**config.mk**
```make
export PLATFORM = asap7
export DESIGN_NAME = step_dir_receiver
export DESIGN_NICKNAME = d
export VERILOG_FILES = /design/src/rtl/step_dir_receiver.sv
export SDC_FILE = /design/constraint.sdc
export NUM_CORES = 1
export LEC_CHECK = 0
export ABC_AREA = 1
export BUFFER_PORTS_ARGS = -buffer_cell BUFx2_ASAP7_75t_R
export CAP_MARGIN = 5
export CORE_ASPECT_RATIO = 0.7
export CORE_MARGIN = 1.5
export CORE_UTILIZATION = 30
export CORNER = BC
export CTS_BUF_LIST = BUFx16f_ASAP7_75t_R
export DETAILED_ROUTE_END_ITERATION = 6
export SYNTH_ARGS = -nofsm -noshare
export SYNTH_HDL_FRONTEND = slang
export SYNTH_SLANG_ARGS = --single-unit
```
**constraint.sdc**
```tcl
# times in ps, capacitances in fF
create_clock -name clk -period 300 [get_ports clk]
set_clock_uncertainty 15 [all_clocks]
set_input_delay 60 -clock clk [delete_from_list [all_inputs] [get_ports clk]]
set_output_delay 60 -clock clk [all_outputs]
set_load 5 [all_outputs]
```
**src/rtl/step_dir_receiver.sv**
```systemverilog
// step_dir_receiver
// Conditions raw STEP/DIR motion-command pins: two-flop synchronisers,
// per-pin glitch filters, STEP rising-edge strobe, DIR setup-time check and
// a signed, wrapping position counter.
//
// Strobe / counting rule (one place, applies to every output below):
//   A STEP rise is "accepted" on the clock edge where the filtered STEP level
//   is 1, its registered copy is 0, the receiver is armed and enable is 1.
//   On that same edge step_pulse goes high for one cycle, position moves by
//   one in the direction shown by dir_out, and the DIR setup check is applied.
module step_dir_receiver #(
  parameter int unsigned FILTER_LEN = 4,
  parameter int unsigned DIR_SETUP  = 8,
  parameter int unsigned POS_W      = 32,
  parameter bit          INVERT_DIR = 1'b0
) (
  input  logic             clk,
  input  logic             resetn,
  input  logic             enable,
  input  logic             step_in,
  input  logic             dir_in,
  input  logic             clear_pos,
  input  logic             err_clr,
  output logic             step_pulse,
  output logic             dir_out,
  output logic [POS_W-1:0] position,
  output logic             setup_err
);

  // Filter counter terminal value: FILTER_LEN differing samples move the level.
  localparam logic [7:0] FILT_LAST = 8'(FILTER_LEN - 1);

  // Setup counter only needs to reach DIR_SETUP, where it saturates.
  localparam int unsigned DS_W = (DIR_SETUP < 2) ? 1 : $clog2(DIR_SETUP + 1);
  localparam logic [DS_W-1:0] DS_MAX = DS_W'(DIR_SETUP);

  // Synchroniser chains (meta = first flop, sync = second flop).
  logic step_meta_q, step_sync_q;
  logic dir_meta_q,  dir_sync_q;

  // Marks when the sync flops hold real pin samples rather than reset values.
  logic [1:0] sync_vld_q;

  // Glitch filters.
  logic [7:0] step_cnt_q, step_cnt_d;
  logic       step_filt_q, step_filt_d;
  logic [7:0] dir_cnt_q, dir_cnt_d;
  logic       dir_filt_q, dir_filt_d;

  // Edge tracking and arming.
  logic step_filt_prev_q;
  logic armed_q, armed_d;

  // Strobe, position, setup check.
  logic             pulse_q, pulse_d;
  logic [POS_W-1:0] pos_q, pos_d;
  logic [DS_W-1:0]  dsetup_q, dsetup_d;
  logic             err_q, err_d;

  logic             dir_level;
  logic             dir_change;
  logic             step_rise;
  logic             step_accept;
  logic             setup_viol;
  logic [POS_W-1:0] pos_delta;

  // Two-flop synchronisers for both pins plus the sample-valid shifter.
  always_ff @(posedge clk or negedge resetn) begin
    if (!resetn) begin
      step_meta_q <= 1'b0;
      step_sync_q <= 1'b0;
      dir_meta_q  <= 1'b0;
      dir_sync_q  <= 1'b0;
      sync_vld_q  <= 2'b00;
    end else begin
      step_meta_q <= step_in;
      step_sync_q <= step_meta_q;
      dir_meta_q  <= dir_in;
      dir_sync_q  <= dir_meta_q;
      sync_vld_q  <= {sync_vld_q[0], 1'b1};
    end
  end

  // STEP filter: the level follows sync only after FILTER_LEN differing samples.
  always_comb begin
    step_cnt_d  = step_cnt_q;
    step_filt_d = step_filt_q;
    if (step_sync_q == step_filt_q) begin
      step_cnt_d = 8'd0;
    end else if (step_cnt_q == FILT_LAST) begin
      step_filt_d = step_sync_q;
      step_cnt_d  = 8'd0;
    end else begin
      step_cnt_d = step_cnt_q + 8'd1;
    end
  end

  // DIR filter: same rule as STEP.
  always_comb begin
    dir_cnt_d  = dir_cnt_q;
    dir_filt_d = dir_filt_q;
    if (dir_sync_q == dir_filt_q) begin
      dir_cnt_d = 8'd0;
    end else if (dir_cnt_q == FILT_LAST) begin
      dir_filt_d = dir_sync_q;
      dir_cnt_d  = 8'd0;
    end else begin
      dir_cnt_d = dir_cnt_q + 8'd1;
    end
  end

  // Filter state registers and the delayed filtered STEP used for edge detection.
  always_ff @(posedge clk or negedge resetn) begin
    if (!resetn) begin
      step_cnt_q       <= 8'd0;
      step_filt_q      <= 1'b0;
      dir_cnt_q        <= 8'd0;
      dir_filt_q       <= 1'b0;
      step_filt_prev_q <= 1'b0;
    end else begin
      step_cnt_q       <= step_cnt_d;
      step_filt_q      <= step_filt_d;
      dir_cnt_q        <= dir_cnt_d;
      dir_filt_q       <= dir_filt_d;
      step_filt_prev_q <= step_filt_q;
    end
  end

  // Edge acceptance, setup counter, strobe, position and sticky error.
  always_comb begin
    dir_level  = dir_filt_q ^ INVERT_DIR;
    dir_change = (dir_filt_d != dir_filt_q);

    // After reset the pin must be seen low (on a real sample) before any
    // rise counts, so a pin held high through reset never strobes.
    armed_d = armed_q | (sync_vld_q[1] & ~step_sync_q);

    step_rise   = step_filt_q & ~step_filt_prev_q & armed_q;
    step_accept = step_rise & enable;

    // Clocks since the last filtered DIR change, saturating at DIR_SETUP.
    dsetup_d = dsetup_q;
    if (dir_change) begin
      dsetup_d = '0;
    end else if (dsetup_q != DS_MAX) begin
      dsetup_d = dsetup_q + 1'b1;
    end

    setup_viol = (DIR_SETUP != 0) && (dsetup_q < DS_MAX);

    // +1 is 0..01, -1 is all ones.
    pos_delta = {{(POS_W-1){~dir_level}}, 1'b1};

    pulse_d = step_accept;

    pos_d = pos_q;
    if (clear_pos) begin
      pos_d = '0;
    end else if (step_accept) begin
      pos_d = pos_q + pos_delta;
    end

    // A new violation wins over a same-cycle clear.
    err_d = err_q;
    if (step_accept && setup_viol) begin
      err_d = 1'b1;
    end else if (err_clr) begin
      err_d = 1'b0;
    end
  end

  // Registers for arming, setup counter, strobe, position and error.
  always_ff @(posedge clk or negedge resetn) begin
    if (!resetn) begin
      armed_q  <= 1'b0;
      dsetup_q <= DS_MAX;
      pulse_q  <= 1'b0;
      pos_q    <= '0;
      err_q    <= 1'b0;
    end else begin
      armed_q  <= armed_d;
      dsetup_q <= dsetup_d;
      pulse_q  <= pulse_d;
      pos_q    <= pos_d;
      err_q    <= err_d;
    end
  end

  assign step_pulse = pulse_q;
  assign dir_out    = dir_filt_q ^ INVERT_DIR;
  assign position   = pos_q;
  assign setup_err  = err_q;

endmodule
```
==> results.ini, run 1 <==
[clock_network]
cts.sinks = 64
hold_buffers = 0
cts-root-buf = BUFx16f
cts_setup_buffers = 0
cts_buffer_depth = 2
tritoncts = built
cts_made_buffers = 9
cts_htree_levels = 3
clk_pin_slew_ps = 8
cts_resized = 0
clk_latency_ps = 40

[placed_design]
gp_congestion = 0.574
dp.cells = 812
io_buffers = 41
dp_hpwl_mm = 1.32

[global_routing]
grt_pass1_vias = 4819
grt_overflow = 0
grt_max_degree = 42
grt_pass1_wl_mm = 2.59
grtUsageTotal = 0.0560

[synth]
synthTopCellsByArea = DFFASRHQNx1, OAI21x1, NAND2x1, NOR2x1, XOR2x2
syn_inst = 616
yosysWarnings = 1
synth_top_cell_by_area = DFFASRHQNx1
syn_area_um2 = 77.8
synth_top_area_share = 0.312
synth_area_per_cell_um2 = 0.126
seq_area_frac_synth = 0.312
synthArstFlopShare = 1.00
synth-main-ff-cell = DFFASRHQNx1
ys_types = 36
ys_ff_latch = 64

[floorplanning]
fp-row-count = 49
io_pins = 42
die_area_um2 = 366
die_w_um = 22.2
initial_utilization = 0.306
die_h_um = 16.5
core_um2 = 254

[finish]
layout_commonest_cell = INVx1
finalNonFillerCells = 828
drive_gt1_frac = 0.279
antenna_cells = 0
nets = 733
final_cell_mix = INVx1, NAND2x1, TIEHIx1, DFFASRHQNx1, NOR2x1
area_growth_pct = 14.3

[route]
vias = 5514
wl_per_cell_um = 2.00
ant_nets = 0
drcViolationCount = 0
drt-initial-drc-count = 95
vias_per_cell = 6.66
dr.pass1.iters = 4
wirelength_mm = 1.65

[worst_setup_path]
critical_path_peak_fanout = 19
start_kind = register
cp-startpoint = dir_out
crit_top_cell = NAND2x1
worstSetupPathType = reg -> reg
crit_required_ps = 308
cp_cell_sequence = BUFx3 > FAx1 > NOR2x1 > NAND2x1 > NAND2x1 > INVx1 > OAI21x1 > NAND2x1 > NAND2x1 > AND2x2 > OAI21x1
slowest_delay_ps = 47
cp-end-kind = register
critPathTopFamily = simple AND/OR/NAND/NOR gates
cp_slowest_cell = DFFASRHQNx1
cp.arrival_ps = 288
crit_buf_inv = 2
r2r-start = dir_out

[pwr]
peakVddDrop_mv = 9.29
p_leak_nw = 51.3
power_density_nw_per_um2 = 36700

[sta]
fmax_ghz = 3.57
setup_tns_ps = 0
hold_violations = 0
holdWs_ps = 6.24
tightest_slew_ps = 136
setup_violations = 0
max-slew-margin-rel = 0.576
rsz0062_at_grt = false
final_max_slew_viol_count = 0
period_needed_ps = 280
fin_crit_sh = 0.933

[hold_path]
min_path_type = in -> reg
min_from = dir_in

[outcome]
status = completed

[run]
drv_cap = 0

registers in the layout, summed over array words and instances (netlist names), 2 cells and up:
register / cells
dsetup_q: 4
dir_cnt_q: 8
step_cnt_q: 8
position: 32
sync_vld_q: 2
worst paths after layout:
path,to,slack (ps),cells after the start
min in group asynchronous,step_cnt_q[3],24,1
max in group asynchronous,position[20],164,2
worst max-delay path,position[28],20,11
worst min register to register,step_sync_q,14,1
worst max register to register,position[28],20,11
worst min-delay path,dir_meta_q,6,1
where the power goes:
part / switching [mW] / internal, mW
Clock: 0.172 / 0.284
Combinational: 1.47 / 0.892
Sequential: 0.0918 / 0.356
cells by family (layout without fill, tap and decap cells):
logic type,count (synthesis),after routing,share of synthesized area
AND/OR/NAND/NOR,211,211,0.257
AO/OA/AOI/OAI,172,172,0.244
buffers and inverters,119,169,0.0845
flip-flops,64,64,0.312
XOR/XNOR,48,48,0.0995
adder cells (fa/ha/maj),1,1,0.00262
other,1,65,0.000562
cells in the mapped netlist (2+ instances only):
| library cell | number |
|---|---|
| INVx1 | 96 |
| NAND2x1 | 70 |
| DFFASRHQNx1 | 64 |
| NOR2x1 | 58 |
| OAI21x1 | 56 |
| AO21x1 | 37 |
| AND2x2 | 35 |
| OA21x2 | 29 |
| AOI21x1 | 28 |
| XOR2x2 | 27 |
| XNOR2x2 | 18 |
| AND3x1 | 14 |
| OAI22x1 | 11 |
| NAND2x2 | 9 |
| BUFx2 | 8 |
| NOR2x2 | 7 |
| AO32x1 | 6 |
| INVx2 | 5 |
| NOR3x1 | 5 |
| OR2x2 | 4 |
| OR4x1 | 4 |
| BUFx12f | 3 |
| INVx3 | 3 |
| AND4x1 | 2 |
| AO22x1 | 2 |
| BUFx6f | 2 |
| NAND3x1 | 2 |
| OA211x2 | 2 |
| XNOR2x1 | 2 |
layer usage:
layer / vias up / part of all wire / global-route usage / routed length [um]
M1: 2111 / - / - / -
M2: 3134 / 0.49 / 0.153 / 811
M3: 229 / 0.42 / 0.0947 / 692
M4: 40 / 0.070 / 0.0136 / 116
M5: 0 / 0.020 / 0.0124 / 33
M6: 0 / 0 / 0 / 0
M7: - / 0 / 0 / 0
layout make-up:
cell class,instances,area (um2)
fillers,1255,165
multi-input cells,432,46.9
flip-flops and latches,64,24.3
inverters,104,4.71
repair buffers,49,3.86
clock buffers,9,2.89
well taps,98,2.86
tie cells,65,2.84
clock inverters,7,0.569
metrics by stage:
| stage | util | setup slack [ps] | cell area (um2) | total power [mW] |
|---|---|---|---|---|
| floorplan | - | 37.9 | 80.6 | 2.57 |
| global placement | 0.336 | 28.0 | 85.4 | 2.81 |
| detailed placement | 0.336 | 23.8 | 85.4 | 2.81 |
| CTS | 0.350 | 19.4 | 88.9 | 3.28 |
| global route | 0.350 | 7.05 | 88.9 | 3.39 |
| finish | 0.350 | 20.0 | 88.9 | 3.27 |
(Power assumes the default switching activity.)
==> run 2: changes to the inputs <==
--- a/config.mk
+++ b/config.mk
@@ -14,6 +14,7 @@
 export CORNER = BC
 export CTS_BUF_LIST = BUFx16f_ASAP7_75t_R
 export DETAILED_ROUTE_END_ITERATION = 6
+export REMOVE_ABC_BUFFERS = 1
 export SYNTH_ARGS = -nofsm -noshare
 export SYNTH_HDL_FRONTEND = slang
 export SYNTH_SLANG_ARGS = --single-unit
==> run 2 against run 1 <==
Compared with the run above:
- cell area is 0.23% higher
- worst hold slack worse by 0.50 ps
- largest power group unchanged
- clock power down 3%
- wire length rose by 1.9%
- setup slack got worse by 9.1 ps
- sequential power is essentially flat
- critical endpoint unchanged
- critical path depth stayed put
- clock-buffer cell count unchanged
- global-route usage hardly changed
- critical path type unchanged
- first-iteration DRC count decreased by 29%
==> results.ini, run 2 (same netlist as run 1, synthesis figures left out) <==
[outcome]
status = completed

[finish]
antenna_cells = 0  ; unchanged
drive_gt1_frac = 0.277  ; -0.00198
layout_commonest_cell = INVx1
largest_reg_flops = 32  ; unchanged
fill_cells = 1256  ; +0.080%
nets = 732  ; -0.14%
final_cell_mix = INVx1, NAND2x1, TIEHIx1, DFFASRHQNx1, NOR2x1
area_growth_pct = 14.5

[pwr]
power_mw = 3.27  ; about the same
peakVddDrop_mv = 8.11  ; -13%
clkPwrFrac = 0.135  ; -0.005
pwr-share-comb = 0.726  ; +0.003
switching_share = 0.527  ; -0.00340
power_density_nw_per_um2 = 36700  ; -0.21%
p_switching_mw = 1.72  ; -0.62%
p_leak_nw = 51.8  ; +0.93%
p_seq_frac = 0.138  ; about the same
cellInternalPower_mw = 1.54  ; +0.75%

[placed_design]
io_buffers = 41  ; unchanged
gp_congestion = 0.582  ; +1.3%
dp_hpwl_mm = 1.34  ; +1.7%

[route]
wirelength_mm = 1.69  ; +1.9%
vias_per_cell = 6.60  ; -0.83%
wl_per_cell_um = 2.04  ; +2.2%
drcViolationCount = 0  ; unchanged
drt-initial-drc-count = 67  ; -29%
ant_nets = 0  ; unchanged
dr.pass1.iters = 3  ; -1
vias = 5455  ; -1.1%

[worst_setup_path]
critical_path_peak_fanout = 48  ; +29
start_kind = register
reg2regPathDepth = 11  ; unchanged
r2r_slack_ps = 11  ; -9 ps
crit_required_ps = 308  ; about the same
r2r-start = dir_out
cp-end-kind = register
worstSetupPathType = reg -> reg
r2r_end = position[28]
cp.arrival_ps = 297  ; +10 ps

[clock_network]
cts_made_buffers = 9  ; unchanged
cts_setup_buffers = 0  ; unchanged
tritoncts = built
cts_buffer_depth = 2  ; unchanged
hold_buffers = 0  ; unchanged
cts.sinks = 64  ; unchanged
clk_latency_ps = 39  ; about the same
cts-root-buf = BUFx16f
clk_pin_slew_ps = 9  ; about the same
cts_htree_levels = 3  ; unchanged
cts_resized = 0  ; unchanged

[floorplanning]
die_w_um = 22.2  ; unchanged
die_h_um = 16.5  ; unchanged
fp-row-count = 49  ; unchanged
core_um2 = 254  ; unchanged
io_pins = 42  ; unchanged
die_area_um2 = 366  ; unchanged
initial_utilization = 0.306  ; unchanged

[sta]
rsz0062_at_grt = false
fin_crit_sh = 0.964  ; +0.0303
tightest_slew_ps = 135  ; -1.07 ps
fmax_ghz = 3.46  ; -3.1%
final_max_slew_viol_count = 0  ; unchanged
setup_violations = 0  ; unchanged
period_needed_ps = 289  ; +9.09 ps
setup_tns_ps = 0  ; unchanged
max-slew-margin-rel = 0.579  ; +0.00333
hold_violations = 0  ; unchanged

[hold_path]
hold_path_depth = 1  ; unchanged
hold_end = step_meta_q
min_path_type = in -> reg
min_from = step_in

[global_routing]
grtUsageTotal = 0.0565  ; +0.000461
grt_max_degree = 49  ; +17%
grt_pass1_vias = 4765  ; -1.1%
grt_pass1_wl_mm = 2.60  ; +0.46%
grt_overflow = 0  ; unchanged

[run]
drv_cap = 0  ; unchanged

==> run 2: cell types whose count changed in the layout (fill, tap and decap cells not counted) <==
cell and change:
BUFx24 +1, BUFx3 -3, BUFx6f +1, INVx3 +1
INVx4 -1, INVx5 -1
==> run 2: critical path, stage by stage, from the launching register on <==
cell         delay [ps]
DFFASRHQNx1          54
BUFx24               31
XOR2x2               42
INVx3                10
NAND2x2              12
NOR2x1               14
NAND2x1              17
NOR2x1               10
NAND2x1              11
NAND2x1              10
AND2x2               17
OAI21x1               9
==> run 2: power groups by stage <==
stage | combinational, mW | sequential, mW | clock (mW)
after floorplan | 2.07 | 0.488 | 0
after global placement | 2.37 | 0.454 | 0
after detailed placement | 2.37 | 0.455 | 0
after CTS | 2.38 | 0.451 | 0.449
after global routing | 2.48 | 0.457 | 0.460
final | 2.37 | 0.451 | 0.442
==> run 2: worst max path at each step <==
stage | start | to | slack (ps) | depth (start not counted)
finish | dir_out | position[28] | 11 | 11
detailed placement | dir_out | position[28] | 29 | 11
floorplan | dir_out | position[29] | -191 | 9
CTS | dir_out | position[28] | 28 | 11
global placement | dir_out | position[28] | 29 | 11
global route | dir_out | position[28] | 7 | 11
==> run 2: final cells by class <==
cell class	instances	area, um2	area share
Clock inverter	6	0.452	0.00507
Multi-Input combinational cell	432	46.9	0.526
Sequential cell	64	24.3	0.272
Timing Repair Buffer	48	4.18	0.0470
Clock buffer	9	2.89	0.0324
Tie cell	65	2.84	0.0319
Tap cell	98	2.86	0.0321
Inverter	104	4.71	0.0529
==> run 2: metrics by stage <==
stage          instance area (um2)  hold slack (ps)  worst slack, ps   util  instances
6_report                      89.1             5.74             10.9  0.350        826
4_1_cts                       89.1             4.17             28.0  0.350        826
5_1_grt                       89.1             2.72             7.19  0.350        826
2_1_floorplan                 78.7             15.8             -191      -        665
3_3_place_gp                  85.8             15.9             29.1  0.337        811
3_5_place_dp                  85.8             16.4             29.2  0.337        811
==> run 2: metal layers <==
metal,share of wire,wire length [um],global-route usage
M6,0,0,0
M7,0,0,0
M2,0.48,815,0.154
M4,0.087,147,0.0203
M5,0.018,31,0.00831
M3,0.41,690,0.0931
